Note: the PDK is modified. The flow below ran on IHP SG13G2 with a modified .lib file, in which the cells' delays, pin capacitances and power were randomly rescaled. The results are therefore not those of the original IHP SG13G2. The other PDK files (.lef, .gds, wire RC) are unchanged.

## src/rtl/pwr_gated_alu_seq.sv

```systemverilog
// Power-gated ALU with an OFF/PWR_UP/ON/DRAIN/ISO sequencer, output isolation clamp
// and a multi-cycle multiply. Nothing in the ALU domain survives a trip through OFF.
//
//   state  | meaning
//   OFF    | switch open, outputs clamped, waiting for pwr_up_req
//   PWR_UP | switch closed, still clamped while the rail settles (PWR_DLY cycles)
//   ON     | powered and unclamped, ops accepted
//   DRAIN  | power-down requested, letting the in-flight op finish
//   ISO    | clamped, still powered for ISO_DLY cycles before the switch opens
module pwr_gated_alu_seq #(
    parameter int          WIDTH     = 16,
    parameter int unsigned CLAMP_VAL = 1,
    parameter int          ISO_DLY   = 2,
    parameter int          PWR_DLY   = 4,
    parameter int          MUL_LAT   = 3
) (
    input  logic             clk,
    input  logic             rst,
    input  logic [WIDTH-1:0] A,
    input  logic [WIDTH-1:0] B,
    input  logic [3:0]       opcode,
    input  logic             start,
    input  logic             pwr_down_req,
    input  logic             pwr_up_req,
    output logic [WIDTH-1:0] result,
    output logic             busy,
    output logic             done,
    output logic             pwr_en,
    output logic             iso_active,
    output logic [2:0]       pwr_state,
    output logic             start_drop
);

    localparam logic [2:0] S_OFF   = 3'd0;
    localparam logic [2:0] S_PWRUP = 3'd1;
    localparam logic [2:0] S_ON    = 3'd2;
    localparam logic [2:0] S_DRAIN = 3'd3;
    localparam logic [2:0] S_ISO   = 3'd4;

    localparam logic [3:0] OP_MUL  = 4'd7;

    logic [2:0]       state_q, state_d;
    logic [3:0]       seq_cnt_q, seq_cnt_d;
    logic [WIDTH-1:0] res_q, res_d;
    logic             busy_q, busy_d;
    logic             done_q, done_d;
    logic             drop_q, drop_d;
    logic [3:0]       mul_cnt_q, mul_cnt_d;
    logic [WIDTH-1:0] mul_a_q, mul_a_d;
    logic [WIDTH-1:0] mul_b_q, mul_b_d;

    logic             accept;
    logic [WIDTH-1:0] alu_val;
    logic [4:0]       shamt;

    assign accept = start && (state_q == S_ON) && !busy_q;
    assign shamt  = B[4:0];

    always_comb begin
        alu_val = '0;
        case (opcode)
            4'd0: alu_val = A + B;
            4'd1: alu_val = A - B;
            4'd2: alu_val = A & B;
            4'd3: alu_val = A | B;
            4'd4: alu_val = A ^ B;
            4'd5: alu_val = (int'(shamt) >= WIDTH) ? '0 : (A << shamt);
            4'd6: alu_val = (int'(shamt) >= WIDTH) ? '0 : (A >> shamt);
            default: alu_val = '0;
        endcase
    end

    always_comb begin
        state_d   = state_q;
        seq_cnt_d = seq_cnt_q;
        res_d     = res_q;
        busy_d    = busy_q;
        done_d    = 1'b0;
        drop_d    = 1'b0;
        mul_cnt_d = mul_cnt_q;
        mul_a_d   = mul_a_q;
        mul_b_d   = mul_b_q;

        if (start && !accept) begin
            drop_d = 1'b1;
        end

        if (accept) begin
            if (opcode == OP_MUL) begin
                busy_d    = 1'b1;
                mul_cnt_d = 4'(MUL_LAT - 1);
                mul_a_d   = A;
                mul_b_d   = B;
            end else begin
                res_d  = alu_val;
                done_d = 1'b1;
            end
        end else if (busy_q) begin
            if (mul_cnt_q == 4'd0) begin
                res_d  = mul_a_q * mul_b_q;
                done_d = 1'b1;
                busy_d = 1'b0;
            end else begin
                mul_cnt_d = mul_cnt_q - 4'd1;
            end
        end

        case (state_q)
            S_OFF: begin
                if (pwr_up_req) begin
                    state_d   = S_PWRUP;
                    seq_cnt_d = 4'(PWR_DLY - 1);
                end
            end
            S_PWRUP: begin
                if (seq_cnt_q == 4'd0) begin
                    state_d = S_ON;
                end else begin
                    seq_cnt_d = seq_cnt_q - 4'd1;
                end
            end
            S_ON: begin
                // An op accepted in the same cycle as the request must drain too.
                if (pwr_down_req) begin
                    if (busy_q || accept) begin
                        state_d = S_DRAIN;
                    end else begin
                        state_d   = S_ISO;
                        seq_cnt_d = 4'(ISO_DLY - 1);
                    end
                end
            end
            S_DRAIN: begin
                if (done_q) begin
                    state_d   = S_ISO;
                    seq_cnt_d = 4'(ISO_DLY - 1);
                end
            end
            S_ISO: begin
                if (seq_cnt_q == 4'd0) begin
                    state_d   = S_OFF;
                    res_d     = '0;
                    busy_d    = 1'b0;
                    mul_cnt_d = '0;
                    mul_a_d   = '0;
                    mul_b_d   = '0;
                end else begin
                    seq_cnt_d = seq_cnt_q - 4'd1;
                end
            end
            default: begin
                state_d   = S_OFF;
                seq_cnt_d = '0;
            end
        endcase
    end

    always_ff @(posedge clk or posedge rst) begin
        if (rst) begin
            state_q   <= S_OFF;
            seq_cnt_q <= '0;
            res_q     <= '0;
            busy_q    <= 1'b0;
            done_q    <= 1'b0;
            drop_q    <= 1'b0;
            mul_cnt_q <= '0;
            mul_a_q   <= '0;
            mul_b_q   <= '0;
        end else begin
            state_q   <= state_d;
            seq_cnt_q <= seq_cnt_d;
            res_q     <= res_d;
            busy_q    <= busy_d;
            done_q    <= done_d;
            drop_q    <= drop_d;
            mul_cnt_q <= mul_cnt_d;
            mul_a_q   <= mul_a_d;
            mul_b_q   <= mul_b_d;
        end
    end

    assign pwr_en     = (state_q != S_OFF);
    assign iso_active = (state_q == S_OFF) || (state_q == S_PWRUP) || (state_q == S_ISO);
    assign result     = iso_active ? WIDTH'(CLAMP_VAL) : res_q;
    assign busy       = busy_q;
    assign done       = done_q;
    assign start_drop = drop_q;
    assign pwr_state  = state_q;

endmodule

```

## config.mk

```make
export PLATFORM = ihp-sg13g2
export DESIGN_NAME = pwr_gated_alu_seq
export DESIGN_NICKNAME = d
export VERILOG_FILES = /design/src/rtl/pwr_gated_alu_seq.sv
export SDC_FILE = /design/constraint.sdc
export NUM_CORES = 1
export LEC_CHECK = 0
export ABC_AREA = 0
export BUFFER_PORTS_ARGS = -buffer_cell sg13g2_buf_4
export CORE_ASPECT_RATIO = 1.2
export CORE_UTILIZATION = 55
export CTS_CLUSTER_DIAMETER = 60
export DETAILED_ROUTE_END_ITERATION = 7
export LIB_FILES = /design/modified/sg13g2_stdcell_typ_1p20V_25C.lib
export PLACE_DENSITY = 0.72
export SYNTH_ARGS = -nofsm -noshare
export SYNTH_HDL_FRONTEND = slang
export SYNTH_SLANG_ARGS = --single-unit
```

## constraint.sdc

```tcl
create_clock -name clk -period 3.79 [get_ports clk]
set_clock_uncertainty 0.05 [all_clocks]
set_input_delay 0.758 -clock clk [delete_from_list [all_inputs] [get_ports clk]]
set_output_delay 0.758 -clock clk [all_outputs]
set_load 0.02 [all_outputs]
```

## ihp-sg13g2_excerpts/config.mk

```make
# Some lines of ihp-sg13g2/config.mk
# A value set with ?= is a default, which the design's own settings replace.
export DONT_USE_CELLS += \
sg13g2_lgcp_1 \
sg13g2_sighold \
sg13g2_slgcp_1 \
sg13g2_dfrbp_2
export IO_PLACER_V ?= Metal2
export IO_PLACER_H ?= Metal3
export MIN_ROUTING_LAYER    ?= Metal2
export MAX_ROUTING_LAYER    ?= Metal5
```

## ihp-sg13g2_excerpts/tech.lef

```lef
# Some lines of ihp-sg13g2/lef/sg13g2_tech.lef
LAYER Metal1
  TYPE ROUTING ;
  DIRECTION HORIZONTAL ;
  PITCH 0.42 ;
  WIDTH 0.16 ;
END Metal1
LAYER Metal2
  TYPE ROUTING ;
  DIRECTION VERTICAL ;
  PITCH 0.48 ;
  WIDTH 0.20 ;
END Metal2
LAYER Metal3
  TYPE ROUTING ;
  DIRECTION HORIZONTAL ;
  PITCH 0.42 ;
  WIDTH 0.20 ;
END Metal3
LAYER Metal4
  TYPE ROUTING ;
  DIRECTION VERTICAL ;
  PITCH 0.48 ;
  WIDTH 0.20 ;
END Metal4
LAYER Metal5
  TYPE ROUTING ;
  DIRECTION HORIZONTAL ;
  PITCH 0.42 ;
  WIDTH 0.20 ;
END Metal5
# Some lines of ihp-sg13g2/lef/sg13g2_stdcell.lef
SITE CoreSite
  CLASS CORE ;
  SIZE 0.48 BY 3.78 ;
END CoreSite
```

## ihp-sg13g2_excerpts/setRC.tcl

```tcl
# Some lines of ihp-sg13g2/setRC.tcl
# Resistance in kohm and capacitance in pF, per um of wire. Final timing uses extracted values instead.
set_layer_rc -layer Metal2 -resistance 2.53519E-03 -capacitance 1.69121E-04
set_layer_rc -layer Metal3 -resistance 1.54329E-03 -capacitance 1.82832E-04
set_layer_rc -layer Metal4 -resistance 6.31424E-04 -capacitance 1.66454E-04
set_layer_rc -layer Metal5 -resistance 6.84051E-04 -capacitance 8.57431E-05
set_wire_rc -signal -resistance 2.07259E-03 -capacitance 1.73072E-04
set_wire_rc -clock -resistance 2.48603E-03 -capacitance 1.44812E-04
```

## ihp-sg13g2_excerpts/modified/cells.lib

```liberty
/* modified .lib: these are not the original PDK's values */
/* An excerpt, not the whole library; the values are the modified ones that the flow read. Cells:
   for some kinds of gate, the type with the most instances after synthesis (run 1). It also covers
   part of the worst setup path after synthesis (run 1). Delay tables are given for some arcs of
   that path, cut to the rows and columns near its slews and loads. Of an arc's conditions, only
   those that set its delay on the path are kept. Further tables are examples, with their first few
   index points only. Other cells, attributes and tables are omitted. */
/* /design/modified/sg13g2_stdcell_typ_1p20V_25C.lib (modified) */
library (sg13g2_stdcell_typ_1p20V_25C) {
  delay_model : table_lookup;
  capacitive_load_unit (1,pf);
  leakage_power_unit : "1pW";
  time_unit : "1ns";
  voltage_unit : "1V";
  nom_voltage : 1.2;
  power_lut_template (POWER_7x7ds1) {
    variable_1 : input_transition_time;
    variable_2 : total_output_net_capacitance;
  }
  lu_table_template (TIMING_DELAY_7x7ds1) {
    variable_1 : input_net_transition;
    variable_2 : total_output_net_capacitance;
  }
  power_lut_template (passive_POWER_7x1ds1) {
    variable_1 : input_transition_time;
  }
  cell (sg13g2_a21oi_1) {
    area : 9.072;
    cell_leakage_power : 41.2117;
    pin (Y) {
      direction : "output";
      function : "!((A1*A2)+B1)";
    }
    pin (A1) {
      direction : "input";
      capacitance : 0.00295364;
      rise_capacitance : 0.0029262;
      fall_capacitance : 0.00298108;
    }
    pin (A2) {
      direction : "input";
      capacitance : 0.0029885;
      rise_capacitance : 0.0030339;
      fall_capacitance : 0.0029431;
    }
    pin (B1) {
      direction : "input";
      capacitance : 0.00282072;
      rise_capacitance : 0.00288982;
      fall_capacitance : 0.00275163;
    }
  }
  cell (sg13g2_a221oi_1) {
    area : 14.5152;
    pin (Y) {
      direction : "output";
      function : "!((A1*A2)+(B1*B2)+C1)";
      timing () {
        related_pin : "A1";
        timing_sense : negative_unate;
        timing_type : combinational;
        when : "(A2 * !B1 * !B2 * !C1)";
        cell_fall (TIMING_DELAY_7x7ds1) {
          index_1 ("0.0186, 0.0966");
          index_2 ("0.001, 0.0234");
          values ( \
            "0.0400227, 0.118093", \
            "0.0681959, 0.150948" \
          );
        }
      }
    }
    pin (A1) {
      direction : "input";
      capacitance : 0.00290722;
      rise_capacitance : 0.00288242;
      fall_capacitance : 0.00293201;
    }
    pin (A2) {
      direction : "input";
      capacitance : 0.00294242;
      rise_capacitance : 0.00298974;
      fall_capacitance : 0.00289511;
    }
    pin (B1) {
      direction : "input";
      capacitance : 0.00286604;
      rise_capacitance : 0.00285789;
      fall_capacitance : 0.00287419;
    }
    pin (B2) {
      direction : "input";
      capacitance : 0.00296018;
      rise_capacitance : 0.00302354;
      fall_capacitance : 0.00289682;
    }
    pin (C1) {
      direction : "input";
      capacitance : 0.00279878;
      rise_capacitance : 0.0028747;
      fall_capacitance : 0.00272286;
    }
  }
  cell (sg13g2_and2_1) {
    area : 9.072;
    cell_leakage_power : 94.9509;
    pin (X) {
      direction : "output";
      function : "(A*B)";
    }
    pin (A) {
      direction : "input";
      capacitance : 0.00284767;
      rise_capacitance : 0.00284969;
      fall_capacitance : 0.00284563;
    }
    pin (B) {
      direction : "input";
      capacitance : 0.00284045;
      rise_capacitance : 0.00290024;
      fall_capacitance : 0.00278067;
    }
  }
  cell (sg13g2_and3_2) {
    area : 12.7008;
    pin (X) {
      direction : "output";
      function : "(A*B*C)";
      timing () {
        related_pin : "B";
        timing_sense : positive_unate;
        timing_type : combinational;
        cell_fall (TIMING_DELAY_7x7ds1) {
          index_1 ("0.0186, 0.0966");
          index_2 ("0.001, 0.0468");
          values ( \
            "0.0978713, 0.180594", \
            "0.147931, 0.231644" \
          );
        }
      }
    }
    pin (A) {
      direction : "input";
      capacitance : 0.002861;
      rise_capacitance : 0.00285682;
      fall_capacitance : 0.00286517;
    }
    pin (B) {
      direction : "input";
      capacitance : 0.00282684;
      rise_capacitance : 0.00287933;
      fall_capacitance : 0.00277434;
    }
    pin (C) {
      direction : "input";
      capacitance : 0.00283118;
      rise_capacitance : 0.00289628;
      fall_capacitance : 0.00276609;
    }
  }
  cell (sg13g2_buf_1) {
    area : 7.2576;
    cell_leakage_power : 44.1268;
    pin (X) {
      direction : "output";
      function : "A";
    }
    pin (A) {
      direction : "input";
      capacitance : 0.0028066;
      rise_capacitance : 0.00284299;
      fall_capacitance : 0.00277022;
    }
  }
  cell (sg13g2_buf_2) {
    area : 9.072;
    pin (X) {
      direction : "output";
      function : "A";
      timing () {
        related_pin : "A";
        timing_sense : positive_unate;
        timing_type : combinational;
        cell_fall (TIMING_DELAY_7x7ds1) {
          index_1 ("0.0186, 0.0966, 0.174");
          index_2 ("0.001, 0.0468, 0.078");
          values ( \
            "0.0427334, 0.0857976, 0.110394", \
            "0.0681301, 0.112104, 0.13676", \
            "0.0848274, 0.130135, 0.154898" \
          );
        }
      }
    }
    pin (A) {
      direction : "input";
      capacitance : 0.00324788;
      rise_capacitance : 0.00330212;
      fall_capacitance : 0.00319364;
    }
  }
  cell (sg13g2_dfrbpq_1) {
    area : 48.9888;
    cell_leakage_power : 250.153;
    pin (Q) {
      direction : "output";
      function : "IQ";
      timing () {
        related_pin : "CLK";
        timing_sense : non_unate;
        timing_type : rising_edge;
        cell_rise (TIMING_DELAY_7x7ds1) {
          index_1 ("0.0186, 0.0966");
          index_2 ("0.001, 0.0234");
          values ( \
            "0.134428, 0.190538", \
            "0.166739, 0.223344" \
          );
        }
      }
    }
    pin (CLK) {
      direction : "input";
      capacitance : 0.00304665;
      rise_capacitance : 0.00326629;
      fall_capacitance : 0.0027904;
      internal_power () {
        rise_power (passive_POWER_7x1ds1) {
          index_1 ("0.0186, 0.0966, 0.174");
          values ( \
            "0.00850604, 0.00820859, 0.00822891" \
          );
        }
      }
    }
    pin (D) {
      direction : "input";
      capacitance : 0.00156158;
      rise_capacitance : 0.00155048;
      fall_capacitance : 0.00157269;
    }
    pin (RESET_B) {
      direction : "input";
      capacitance : 0.00559533;
      rise_capacitance : 0.00560625;
      fall_capacitance : 0.00558622;
    }
    ff (IQ,IQN) {
      clear : "RESET_B'";
      clocked_on : "CLK";
      next_state : "D";
    }
  }
  cell (sg13g2_inv_1) {
    area : 5.4432;
    cell_leakage_power : 39.692;
    pin (Y) {
      direction : "output";
      function : "!(A)";
      timing () {
        related_pin : "A";
        timing_sense : negative_unate;
        timing_type : combinational;
        cell_rise (TIMING_DELAY_7x7ds1) {
          index_1 ("0.0186, 0.0966, 0.174");
          index_2 ("0.001, 0.0234");
          values ( \
            "0.0242663, 0.100178", \
            "0.0470034, 0.150307", \
            "0.058362, 0.190015" \
          );
        }
      }
    }
    pin (A) {
      direction : "input";
      capacitance : 0.00338359;
      rise_capacitance : 0.00344466;
      fall_capacitance : 0.00332254;
    }
  }
  cell (sg13g2_mux2_1) {
    area : 18.144;
    cell_leakage_power : 160.12;
    pin (X) {
      direction : "output";
      function : "(!S*A0)+(S*A1)";
      timing () {
        related_pin : "S";
        timing_sense : negative_unate;
        timing_type : combinational;
        when : "(A0 * !A1)";
        cell_fall (TIMING_DELAY_7x7ds1) {
          index_1 ("0.0186, 0.0966");
          index_2 ("0.001, 0.0234");
          values ( \
            "0.185733, 0.274277", \
            "0.230469, 0.318916" \
          );
        }
      }
    }
    pin (A0) {
      direction : "input";
      capacitance : 0.00322544;
      rise_capacitance : 0.00327469;
      fall_capacitance : 0.00317617;
    }
    pin (A1) {
      direction : "input";
      capacitance : 0.00334615;
      rise_capacitance : 0.0033952;
      fall_capacitance : 0.00329709;
    }
    pin (S) {
      direction : "input";
      capacitance : 0.00585836;
      rise_capacitance : 0.00591204;
      fall_capacitance : 0.00580467;
    }
  }
  cell (sg13g2_nand2_1) {
    area : 7.2576;
    cell_leakage_power : 59.3093;
    pin (Y) {
      direction : "output";
      function : "!(A*B)";
      timing () {
        related_pin : "B";
        timing_sense : negative_unate;
        timing_type : combinational;
        cell_fall (TIMING_DELAY_7x7ds1) {
          index_1 ("0.0186, 0.0966, 0.174");
          index_2 ("0.001, 0.0234");
          values ( \
            "0.0417225, 0.152528", \
            "0.0710363, 0.196421", \
            "0.0880257, 0.233667" \
          );
        }
      }
      internal_power () {
        related_pin : "B";
        rise_power (POWER_7x7ds1) {
          index_1 ("0.0186, 0.0966, 0.174");
          index_2 ("0.001, 0.0234, 0.039");
          values ( \
            "0.00243605, 0.0026203, 0.00258948", \
            "0.00224554, 0.0024503, 0.00245679", \
            "0.00239083, 0.00237329, 0.00241963" \
          );
        }
      }
    }
    pin (A) {
      direction : "input";
      capacitance : 0.00421346;
      rise_capacitance : 0.00427435;
      fall_capacitance : 0.00415256;
    }
    pin (B) {
      direction : "input";
      capacitance : 0.00434806;
      rise_capacitance : 0.0045202;
      fall_capacitance : 0.00417589;
    }
  }
  cell (sg13g2_nor2_1) {
    area : 7.2576;
    cell_leakage_power : 54.7295;
    pin (Y) {
      direction : "output";
      function : "!(A+B)";
    }
    pin (A) {
      direction : "input";
      capacitance : 0.00307109;
      rise_capacitance : 0.0030423;
      fall_capacitance : 0.00309987;
    }
    pin (B) {
      direction : "input";
      capacitance : 0.00294825;
      rise_capacitance : 0.0030227;
      fall_capacitance : 0.00287379;
    }
  }
  cell (sg13g2_nor3_2) {
    area : 16.3296;
    pin (Y) {
      direction : "output";
      function : "!(A+B+C)";
      timing () {
        related_pin : "C";
        timing_sense : negative_unate;
        timing_type : combinational;
        cell_rise (TIMING_DELAY_7x7ds1) {
          index_1 ("0.0186, 0.0966");
          index_2 ("0.001, 0.0468");
          values ( \
            "0.0402792, 0.220568", \
            "0.0604888, 0.24607" \
          );
        }
      }
    }
    pin (A) {
      direction : "input";
      capacitance : 0.00581729;
      rise_capacitance : 0.00575085;
      fall_capacitance : 0.00588372;
    }
    pin (B) {
      direction : "input";
      capacitance : 0.00580932;
      rise_capacitance : 0.00580765;
      fall_capacitance : 0.00581097;
    }
    pin (C) {
      direction : "input";
      capacitance : 0.00562757;
      rise_capacitance : 0.00580058;
      fall_capacitance : 0.00545455;
    }
  }
  cell (sg13g2_o21ai_1) {
    area : 9.072;
    cell_leakage_power : 49.3896;
    pin (Y) {
      direction : "output";
      function : "!((A1+A2)*B1)";
      timing () {
        related_pin : "A1";
        timing_sense : negative_unate;
        timing_type : combinational;
        cell_fall (TIMING_DELAY_7x7ds1) {
          index_1 ("0.0186, 0.0966");
          index_2 ("0.001, 0.0234, 0.039");
          values ( \
            "0.0366107, 0.111693, 0.162816", \
            "0.0578376, 0.139478, 0.190971" \
          );
        }
      }
    }
    pin (A1) {
      direction : "input";
      capacitance : 0.00445045;
      rise_capacitance : 0.00457272;
      fall_capacitance : 0.00432817;
    }
    pin (A2) {
      direction : "input";
      capacitance : 0.00440959;
      rise_capacitance : 0.00465635;
      fall_capacitance : 0.00416283;
    }
    pin (B1) {
      direction : "input";
      capacitance : 0.00423671;
      rise_capacitance : 0.0043555;
      fall_capacitance : 0.00411792;
    }
  }
  cell (sg13g2_or2_1) {
    area : 9.072;
    cell_leakage_power : 67.788;
    pin (X) {
      direction : "output";
      function : "(A+B)";
      timing () {
        related_pin : "A";
        timing_sense : positive_unate;
        timing_type : combinational;
        cell_rise (TIMING_DELAY_7x7ds1) {
          index_1 ("0.0186, 0.0966, 0.174");
          index_2 ("0.001, 0.0234, 0.039");
          values ( \
            "0.0738404, 0.160267, 0.217164", \
            "0.122525, 0.209637, 0.266603", \
            "0.153921, 0.242172, 0.299085" \
          );
        }
      }
    }
    pin (A) {
      direction : "input";
      capacitance : 0.00244406;
      rise_capacitance : 0.00243471;
      fall_capacitance : 0.00245341;
    }
    pin (B) {
      direction : "input";
      capacitance : 0.00227415;
      rise_capacitance : 0.00232547;
      fall_capacitance : 0.00222282;
    }
  }
  cell (sg13g2_xnor2_1) {
    area : 14.5152;
    cell_leakage_power : 75.9591;
    pin (Y) {
      direction : "output";
      function : "!(A^B)";
      timing () {
        related_pin : "B";
        timing_sense : non_unate;
        timing_type : combinational;
        cell_rise (TIMING_DELAY_7x7ds1) {
          index_1 ("0.0186, 0.0966");
          index_2 ("0.001, 0.0234, 0.039");
          values ( \
            "0.0457258, 0.174804, 0.262126", \
            "0.0731759, 0.209736, 0.29734" \
          );
        }
      }
      internal_power () {
        related_pin : "B";
        rise_power (POWER_7x7ds1) {
          index_1 ("0.0186, 0.0966, 0.174");
          index_2 ("0.001, 0.0234");
          values ( \
            "0.00588645, 0.00586198", \
            "0.00563693, 0.00575359", \
            "0.00564106, 0.0057639" \
          );
        }
      }
    }
    pin (A) {
      direction : "input";
      capacitance : 0.00708346;
      rise_capacitance : 0.00712527;
      fall_capacitance : 0.00704164;
    }
    pin (B) {
      direction : "input";
      capacitance : 0.00641127;
      rise_capacitance : 0.00643811;
      fall_capacitance : 0.00638443;
    }
  }
}
```

(results with the modified .lib)
; ---- Cells and area after synthesis (run 1), for the excerpt's cell types
[synth_cells_by_type]
columns = cell_type, n, area_um2
row1 = nand2_1, 290, 2104.7
row2 = xnor2_1, 188, 2728.9
row3 = o21ai_1, 162, 1469.7
row4 = nor2_1, 147, 1066.9
row5 = a21oi_1, 144, 1306.4
row6 = buf_1, 126, 914.5
row7 = and2_1, 72, 653.2
row8 = dfrbpq_1, 62, 3037.3
row9 = a221oi_1, 47, 682.2
row10 = or2_1, 34, 308.4
row11 = inv_1, 34, 185.1
row12 = mux2_1, 32, 580.6
row13 = buf_2, 31, 281.2
row14 = and3_2, 2, 25.4
row15 = nor3_2, 1, 16.3
row16 = other types (24), 359, 4583.8
row17 = all cells, 1731, 19944.5

; ---- Worst setup path after synthesis (run 1), arc by arc
; No wires, ideal clock.
[synth_path_start]
kind = input to register
input_arrival_ns = 0.7580
[synth_arcs]
columns = cell_type, pins, edges, input_slew_ns, fanout, load_cap_pF, cell_delay_ns
row1 = buf_2, A to X, fall to fall, 0.0000, 6, 0.0209, 0.0553
row2 = nor3_2, C to Y, fall to rise, 0.0308, 3, 0.0149, 0.0984
row3 = buf_2, A to X, rise to rise, 0.1123, 10, 0.0336, 0.1045
row4 = and4_1, D to X, rise to rise, 0.0560, 1, 0.0046, 0.2079
row5 = o21ai_1, A1 to Y, rise to fall, 0.0563, 1, 0.0027, 0.0527
row6 = a21o_1, A1 to X, fall to fall, 0.0438, 1, 0.0029, 0.0835
row7 = a221oi_1, A2 to Y, fall to rise, 0.0218, 1, 0.0028, 0.1063
row8 = buf_1, A to X, rise to rise, 0.0844, 3, 0.0146, 0.0825
row9 = a221oi_1, A1 to Y, rise to fall, 0.0490, 1, 0.0028, 0.0573
row10 = buf_1, A to X, fall to fall, 0.0533, 4, 0.0169, 0.0748
row11 = a21oi_1, A2 to Y, fall to rise, 0.0428, 5, 0.0244, 0.1578
row12 = nand4_1, D to Y, rise to fall, 0.1760, 1, 0.0028, 0.1686
row13 = and3_2, B to X, fall to fall, 0.0929, 1, 0.0032, 0.1496
row14 = buf_2, A to X, fall to fall, 0.0297, 5, 0.0236, 0.0677
row15 = nand2_1, A to Y, fall to rise, 0.0341, 1, 0.0030, 0.0392
row16 = a221oi_1, A2 to Y, rise to fall, 0.0493, 2, 0.0101, 0.0856
row17 = a21oi_1, A1 to Y, fall to rise, 0.0830, 3, 0.0135, 0.1128
row18 = nand2b_1, A_N to Y, rise to rise, 0.1083, 1, 0.0059, 0.1227
row19 = mux2_1, S to X, rise to fall, 0.0598, 1, 0.0064, 0.2306
row20 = xnor2_1, B to Y, fall to rise, 0.0606, 1, 0.0045, 0.0814
row21 = nand2_1, B to Y, rise to fall, 0.0715, 1, 0.0029, 0.0720
row22 = a221oi_1, A1 to Y, fall to rise, 0.0434, 1, 0.0016, 0.0942
[synth_capture]
t_arrival_ns = 3.0636
t_required_ns = 3.6260
slack_ns = 0.5624

(results with the modified .lib)
==> results_dict.tcl, run 1 <==
set metrics [dict create \
    syn_nets 1772 \
    synth_seq_area_share 0.152 \
    synth_flop_cell "dfrbpq_1" \
    hold_class "reg2reg" \
    final_net_count 1815 \
    drv_fanout 1 \
    tightestPinTransition_ns 0.710 \
    p_total_mw 3.70 \
    cts_buffers 17 \
    io_buffers 64 \
    fin_crit_sh 0.890 \
    postCtsSetupBuffers 0 \
    avgRoutedWirePerCell_um 25.3 \
    grt_overflow_total 0 \
    die_x_um 209 \
    dp.cells 1755 \
    rsz0062_at_grt "no" \
    setup-violations-final 0 \
    ant_nets 0 \
    ctsResizeCount 0 \
    critPathMaxFanout 7 \
    drc 0 \
    core-area_mm2 0.0354 \
    worstPathRequired_ns 3.84 \
    drv_slew 0 \
    wl_um 44900 \
    synthCells 1731 \
    start_util 0.564 \
    grt.total_usage 0.117 \
    place_congestion 0.597 \
    grt_max_degree 17 \
    drive_gt1_frac 0.0598 \
    ir_drop_uv 4770 \
    synth-seq-cells 62 \
    cts_tree "built" \
    relSlewSlack 0.717 \
    tns_ns 0 \
    routed-wl-metal3_um 18100 \
    pin_count 65 \
    leakage_nw 429 \
    n_antenna_cell 0 \
    numClockSinks 62 \
    syn-cell-area_mm2 0.0199 \
    h-tree-depth 4 \
    status "finished, violations left" \
    startpoint_type "input port" \
    clkLatencyLatePin_ns 0.22 \
    antenna_found_initial 0 \
    min_period_ns 3.37 \
    fin_cells 1774 \
    detailed_place_hpwl_um 37300 \
    p_per_area_mw_per_mm2 176 \
    failed_checks "max-fanout violations" \
    vias 11833 \
    root_buffer "buf_8" \
    final_common_cell "nand2_1" \
    die_h_um 244 \
    clk_path_buf_depth 2 \
    area_growth_pct 5.00 \
    path_clk_slew_ns 0.02 \
    fp-row-count 54 \
    min_from "mul_cnt_q[3]" \
    avgSynthCellArea_um2 11.5 \
    timing.hold.ws_ns 0.190 \
    grt_pass1_wl_um 71100 \
    worst-setup-path-type "in2reg" \
    routedLengthmetal2_um 23100 \
    grt_pass1_vias 11198 \
    tap_cells 0 \
    r2r_start "mul_a_q[2]" \
    synth_cell_types 39 \
    critical_path_arrival_ns 3.43 \
    final_cell_mix "nand2_1 (290), xnor2_1 (188), o21ai_1 (162)" \
    hold_buffers 0 \
    drt_pass1_iterations 5 \
    yosysWarnings 1 \
    drtIter0Drc 1135 \
    end_kind "flip-flop" \
    crit_start "opcode[2]" \
    fmax_ghz 0.297 \
    hold_violations 0 \
    wl_metal4_um 3730 \
    post_drt_via_cell_ratio 6.67 \
    cap_violations 0 \
    dieArea_mm2 0.0509 \
]
==> final cells by class <==
class | count | area, µm²
Timing Repair Buffer | 207 | 1970
Multi-Input combinational cell | 1450 | 15000
Clock buffer | 19 | 767
Fill cell | 2066 | 14400
Inverter | 36 | 200
Sequential cell | 62 | 3040
==> kinds of logic (layout without fill, tap and decap cells) <==
group / after synthesis / count (layout) / synth area share
AO/OA/AOI/OAI: 413 / 413 / 0.209
XOR/XNOR: 253 / 253 / 0.184
buffers and inverters: 219 / 262 / 0.0972
flip-flops: 62 / 62 / 0.152
multiplexers: 44 / 44 / 0.0511
AND/OR/NAND/NOR: 740 / 740 / 0.306
==> registers in the layout (all words and copies together) (netlist names) <==
register,flops
busy,1
done,1
mul_a_q,16
mul_b_q,16
mul_cnt_q,4
pwr_state,3
res_q,16
seq_cnt_q,4
start_drop,1
==> layer usage <==
metal / share of wire / vias up / track usage
Metal1: - / 5942 / -
Metal2: 0.51 / 5376 / 0.316
Metal3: 0.40 / 505 / 0.163
Metal4: 0.083 / 10 / 0.0105
Metal5: 0.00058 / - / 0
==> Yosys cell counts, types with 4 or more instances <==
master / number / share of area
nand2_1: 290 / 0.11
xnor2_1: 188 / 0.14
o21ai_1: 162 / 0.074
nor2_1: 147 / 0.053
a21oi_1: 144 / 0.066
buf_1: 126 / 0.046
and2_1: 72 / 0.033
xor2_1: 65 / 0.047
dfrbpq_1: 62 / 0.15
a221oi_1: 47 / 0.034
nor3_1: 43 / 0.020
inv_1: 34 / 0.0093
or2_1: 34 / 0.015
nand3_1: 33 / 0.015
a22oi_1: 32 / 0.017
mux2_1: 32 / 0.029
buf_2: 31 / 0.014
nand2b_1: 31 / 0.014
a21o_1: 25 / 0.016
nand4_1: 23 / 0.013
nor2b_1: 23 / 0.010
buf_8: 15 / 0.018
mux4_1: 11 / 0.021
buf_4: 10 / 0.0073
nand2_2: 10 / 0.0055
and3_1: 7 / 0.0045
nor4_1: 6 / 0.0033
or3_1: 6 / 0.0038
and4_1: 4 / 0.0029
nand3b_1: 4 / 0.0025
==> power breakdown <==
part | switching [mW] | total (mW) | internal [mW]
Sequential | 0.216 | 1.15 | 0.939
Clock | 0.265 | 0.871 | 0.605
Combinational | 1.04 | 1.67 | 0.635
==> worst paths after layout <==
path                       cells past startpoint            to  slack [ns]
min reg2reg                                    2  mul_cnt_q[3]        0.19
max in group asynchronous                      7    mul_b_q[8]        2.25
min                                            2  mul_cnt_q[3]        0.19
max                                           20     res_q[15]        0.42
max reg2reg                                   19     res_q[15]        0.47
min in group asynchronous                      3  mul_cnt_q[0]        0.85
==> critical path: stages <==
cell and delay, ns:
buf_4 0.05, nor3_2 0.08, buf_1 0.11, nand2_2 0.11, buf_1 0.12, nand4_1 0.09
a21o_1 0.09, a221oi_1 0.09, a221oi_1 0.26, a21oi_1 0.21, nand4_1 0.11, and3_2 0.29
nand2_1 0.09, a221oi_1 0.18, a21oi_1 0.13, nand2b_1 0.15, mux2_1 0.21, xnor2_1 0.10
nand2_1 0.08, a221oi_1 0.11
==> metrics by stage <==
stage	utilization	instance area (µm²)	worst slack, ns
2_1_floorplan	-	19900	0.562
3_3_place_gp	0.570	20200	0.260
3_5_place_dp	0.570	20200	0.205
4_1_cts	0.592	20900	0.414
5_1_grt	0.592	20900	0.221
6_report	0.592	20900	0.418
No activity file was read; power rests on OpenSTA's default activity.
==> run 2: changes to the inputs <==
- ABC_AREA: 0 -> 1
(results with the modified .lib)
==> results_dict.tcl, run 2 <==
set metrics [dict create \
    fp-row-count 53 \
    syn-cell-area_mm2 0.0193 \
    setup-violations-final 0 \
    min_period_ns 3.11 \
    tns_ns 0 \
    worst-setup-path-type "in2reg" \
    place_congestion 0.532 \
    synth_area_leaders "nor2_1 (18%), dfrbpq_1 (16%), xnor2_1 (8.7%)" \
    syn_nets 1884 \
    avgRoutedWirePerCell_um 23.1 \
    drive_gt1_frac 0.124 \
    die_h_um 240 \
    regToRegSetupSlack_ns 0.82 \
    clkLatencyLatePin_ns 0.22 \
    critPathMaxFanout 8 \
    dieArea_mm2 0.0496 \
    synth_cell_types 34 \
    dp.cells 1887 \
    startpoint_type "input port" \
    p_per_area_mw_per_mm2 223 \
    start_util 0.565 \
    drt_pass1_iterations 5 \
    root_buffer "buf_8" \
    synth_top_area_frac 0.177 \
    fill_cells 2080 \
    yosysMostFrequentCell "nor2_1" \
    ant_nets 0 \
    antenna_found_initial 0 \
    crit_path_top_delay_cell "nor2_2" \
    grt_overflow_total 0 \
    worstPathRequired_ns 3.85 \
    drtIter0Drc 900 \
    relSlewSlack 0.837 \
    end_kind "flip-flop" \
    clk_path_buf_depth 2 \
    hold_buffers 0 \
    postCtsSetupBuffers 0 \
    path_clk_slew_ns 0.02 \
    status "finished, violations left" \
    cap_violations 0 \
    final_common_cell "nor2_1" \
    detailed_place_hpwl_um 38100 \
    vias 11715 \
    drv_fanout 1 \
    leakage_nw 411 \
    fmax_ghz 0.322 \
    numClockSinks 62 \
    drc 0 \
    post_drt_via_cell_ratio 6.15 \
    area_growth_pct 5.40 \
    synth_seq_area_share 0.157 \
    timing.hold.ws_ns 0.193 \
    ir_drop_uv 6450 \
    yosys.area.top_type "nor2_1" \
    synth_flop_cell "dfrbpq_1" \
    hold_class "reg2reg" \
    tightestPinTransition_ns 0.408 \
    die_x_um 206 \
    cts_tree "built" \
    cp_common_cell "inv_1" \
    top_regs "mul_a_q (16), mul_b_q (16), res_q (16)" \
    drv_slew 0 \
    tap_cells 0 \
    final_cell_mix "nor2_1 (473), inv_1 (196), a21oi_1 (169)" \
    yosysWarnings 1 \
    cts_buffers 17 \
    grt_max_degree 17 \
    pin_count 65 \
    synth-seq-cells 62 \
    n_antenna_cell 0 \
    avgSynthCellArea_um2 10.5 \
    fin_crit_sh 0.821 \
    max_stage_delay_ns 0.21 \
    core-area_mm2 0.0342 \
    wl_um 44000 \
    placedInstanceArea_mm2 0.0196 \
    final_net_count 1947 \
    synth_common_cells "nor2_1 (473), inv_1 (196), a21oi_1 (169), nor3_1 (143)" \
    grt.total_usage 0.118 \
    fin_cells 1906 \
    synthCells 1843 \
    io_buffers 64 \
    critical_path_arrival_ns 3.17 \
    grt_pass1_wl_um 69000 \
    failed_checks "max-fanout violations" \
    rsz0062_at_grt "no" \
    grt_pass1_vias 11039 \
    hold_violations 0 \
    ctsResizeCount 0 \
    final_cell_area_mm2 0.0204 \
    h-tree-depth 4 \
]
-- run 2: stage by stage --
step / setup WS (ns) / util / power, mW
CTS: 0.717 / 0.596 / 4.56
floorplan: 0.907 / - / 3.22
finish: 0.680 / 0.596 / 4.56
detailed placement: 0.495 / 0.573 / 3.66
global route: 0.389 / 0.596 / 4.92
global placement: 0.537 / 0.573 / 3.61
-- run 2: logic make-up (layout without fill, tap and decap cells) --
family / after synthesis / in the layout / synth area share
mux: 4 / 4 / 0.00375
xor+xnor: 167 / 167 / 0.125
flops: 62 / 62 / 0.157
compound gates: 302 / 302 / 0.154
simple gates: 983 / 983 / 0.430
buf+inv: 325 / 388 / 0.130
-- run 2: power breakdown --
part           internal (mW)  total [mW]  switching, mW
Sequential             0.978        1.20          0.224
Clock                  0.605       0.875          0.269
Combinational          0.854        2.48           1.62
Total                   2.44        4.56           2.12
-- run 2: area by class of cell --
cell class / instances / area (µm²) / area share
clock buffers: 19 / 767 / 0.0376
inverters: 215 / 1220 / 0.0598
multi-input cells: 1456 / 13800 / 0.676
flip-flops and latches: 62 / 3040 / 0.149
repair buffers: 154 / 1580 / 0.0776
-- run 2: critical path, delay by kind of cell --
kind	cells	cell delay [ns]
buffers and inverters	9	0.57
AOI/OAI and AO/OA	12	0.91
xor gates and xnor gates	1	0.14
and+or+nand+nor	10	0.79
-- run 2: per-layer routing --
layer,vias to the layer above,global-route usage,wire length [µm]
Metal1,6022,-,-
Metal2,5124,0.307,22600
Metal3,552,0.162,16700
Metal4,17,0.0179,4560
Metal5,-,0,124
-- run 2: final timing paths --
kind | depth (start not counted) | to | startpoint
max | 32 | res_q[15] | opcode[2]
min | 2 | seq_cnt_q[3] | seq_cnt_q[3]
max reg2reg | 22 | res_q[15] | mul_b_q[3]
min reg2reg | 2 | seq_cnt_q[3] | seq_cnt_q[3]
max in group asynchronous | 5 | mul_a_q[11] | rst
min in group asynchronous | 2 | mul_b_q[4] | rst
==> run 3: changes to the inputs <==
- ABC_AREA: 1 -> 0
- PLACE_DENSITY: 0.72 -> 0.75
- clock period: 3.79 -> 2.67 ns (I/O delays scaled with it)
(results with the modified .lib)
==> results_dict.tcl, run 3 (synthesis gave the netlist of run 1 again) <==
set metrics [dict create \
    drv_slew 0 \
    die_x_um 209 \
    startpoint_type "flip-flop" \
    wl_metal4_um 6080 \
    drc 0 \
    min_to "mul_cnt_q[3]" \
    vias 13857 \
    cts_buffers 17 \
    crit_family "XOR/XNOR gates" \
    wl_um 51800 \
    cts_tree "built" \
    max_stage_delay_ns 0.23 \
    reg2reg_depth 20 \
    dieArea_mm2 0.0509 \
    final_common_cell "buf_1" \
    p_per_area_mw_per_mm2 237 \
    routed-wl-metal3_um 19300 \
    tns_ns -0.438 \
    root_buffer "buf_8" \
    status "finished, violations left" \
    clk_path_buf_depth 2 \
    critPathMaxFanout 5 \
    final_cell_mix "buf_1 (480), nand2_1 (268), xnor2_1 (188)" \
    ant_nets 0 \
    holdPathStages 2 \
    p_total_mw 5.85 \
    leakage_nw 359 \
    min_period_ns 2.82 \
    failed_checks "max-fanout violations, negative setup slack" \
    critical_path_arrival_ns 2.88 \
    grt.busiest_layer "Metal2" \
    power.internal_mw 3.45 \
    p_sw_frac 0.409 \
    fp-row-count 54 \
    hold_buffers 0 \
    cp_num_buf_inv 3 \
    grt.total_usage 0.133 \
    p_clk_frac 0.214 \
    metal4_usage 0.0189 \
    p_seq_frac 0.271 \
    relSlewSlack 0.799 \
    detailed_place_hpwl_um 41700 \
    post_drt_via_cell_ratio 6.28 \
    clkLatencyLatePin_ns 0.22 \
    postLayoutSetupSlackWorst_ns -0.152 \
    fmax_ghz 0.354 \
    p_switching_mw 2.39 \
    antenna_found_initial 0 \
    hold_violations 0 \
    comb_power_share 0.515 \
    cap_violations 0 \
    final_core_util 0.699 \
    place_congestion 0.615 \
    ir_drop_uv 7730 \
    cp_common_cell "xnor2_1" \
    grt_pass1_wl_um 80300 \
    tightestPinTransition_ns 0.505 \
    die_h_um 244 \
    core-area_mm2 0.0354 \
    grt_pass1_vias 12540 \
    globalRoutemetal3Util 0.170 \
    h-tree-depth 4 \
    fin_crit_sh 1.06 \
    r2r_start "mul_b_q[2]" \
    use_metal2 0.370 \
    avgRoutedWirePerCell_um 23.5 \
    worstPathRequired_ns 2.72 \
    io_buffers 64 \
    regToRegSetupSlack_ns -0.15 \
    r2r-end "res_q[15]" \
    setup-violations-final 4 \
    worst-setup-path-type "reg2reg" \
    grt_max_degree 17 \
    pre_cts_ws_ns -0.244 \
    numClockSinks 62 \
    final_cell_area_mm2 0.0247 \
    drt_pass1_iterations 5 \
    tap_cells 0 \
    drv_fanout 1 \
    routedLengthmetal2_um 26300 \
    path_clk_slew_ns 0.02 \
    hold_class "reg2reg" \
    final_net_count 2247 \
    min_from "mul_cnt_q[3]" \
    drtIter0Drc 1117 \
    top_regs "mul_a_q (16), mul_b_q (16), res_q (16)" \
    rsz0062_at_grt "yes" \
    drive_gt1_frac 0.111 \
    n_antenna_cell 0 \
    crit_path_top_delay_cell "mux2_1" \
    area_growth_pct 24.0 \
    end_kind "flip-flop" \
    grt_overflow_total 0 \
    pin_count 65 \
    placedInstanceArea_mm2 0.0230 \
    path_cells "buf_2 -> nand2_1 -> xor2_1 -> buf_2 -> xnor2_1 -> buf_2 -> o21ai_1 -> a221oi_1 -> xnor2_1 -> or2_1 -> xor2_1 -> xnor2_1 -> xnor2_1 -> nand2_2 -> and4_2 -> o21ai_1 -> a21oi_2 -> a21oi_2 -> mux2_1 -> a221oi_1" \
    start_util 0.564 \
]
run 3: layer usage:
layer   up-vias  part of all wire
Metal5        -           0.00083
Metal4        9              0.12
Metal3      843              0.37
Metal2     6185              0.51
Metal1     6820                 -
run 3: tightest hold or removal path: stages (launching register included):
cell and delay (ns):
dfrbpq_1 0.15, o21ai_1 0.04, nor3_1 0.03
run 3: area by class of cell:
type                            instances  area, µm²
Clock buffer                           19        767
Inverter                               36        200
Sequential cell                        62       3050
Fill cell                            1789      10600
Multi-Input combinational cell       1450      15100
Timing Repair Buffer                  639       5580
run 3: power by group through the flow:
stage / logic (mW) / clock network (mW) / registers (mW)
after floorplan: 1.96 / 0 / 1.45
after global placement: 2.70 / 0 / 1.56
after detailed placement: 2.77 / 0 / 1.57
after CTS: 2.89 / 1.26 / 1.57
after global routing: 3.24 / 1.30 / 1.61
final: 3.01 / 1.25 / 1.58
run 3: worst max-delay path by stage:
stage / start / end / slack [ns] / cells past startpoint
after floorplan: opcode[1] / res_q[15] / -0.18 / 22
after global placement: B[2] / res_q[15] / -0.19 / 19
after detailed placement: opcode[2] / res_q[15] / -0.24 / 20
after CTS: mul_b_q[4] / res_q[15] / -0.11 / 20
after global routing: mul_b_q[2] / res_q[15] / -0.34 / 20
final: mul_b_q[2] / res_q[15] / -0.15 / 20
run 3: per-stage QoR:
stage	hold WS, ns	instances
final	0.197	2206
after floorplan	0.169	1731
after global placement	0.181	2104
after CTS	0.195	2167
after detailed placement	0.191	2104
after global routing	0.213	2206
run 3: what timing repair did:
item / in CTS / in global routing
pin swaps: 68 / 67
cloned: 0 / 0
setup buffers: 45 / 43
setup endpoints to repair: 4 / 6
gates resized for setup: 40 / 30
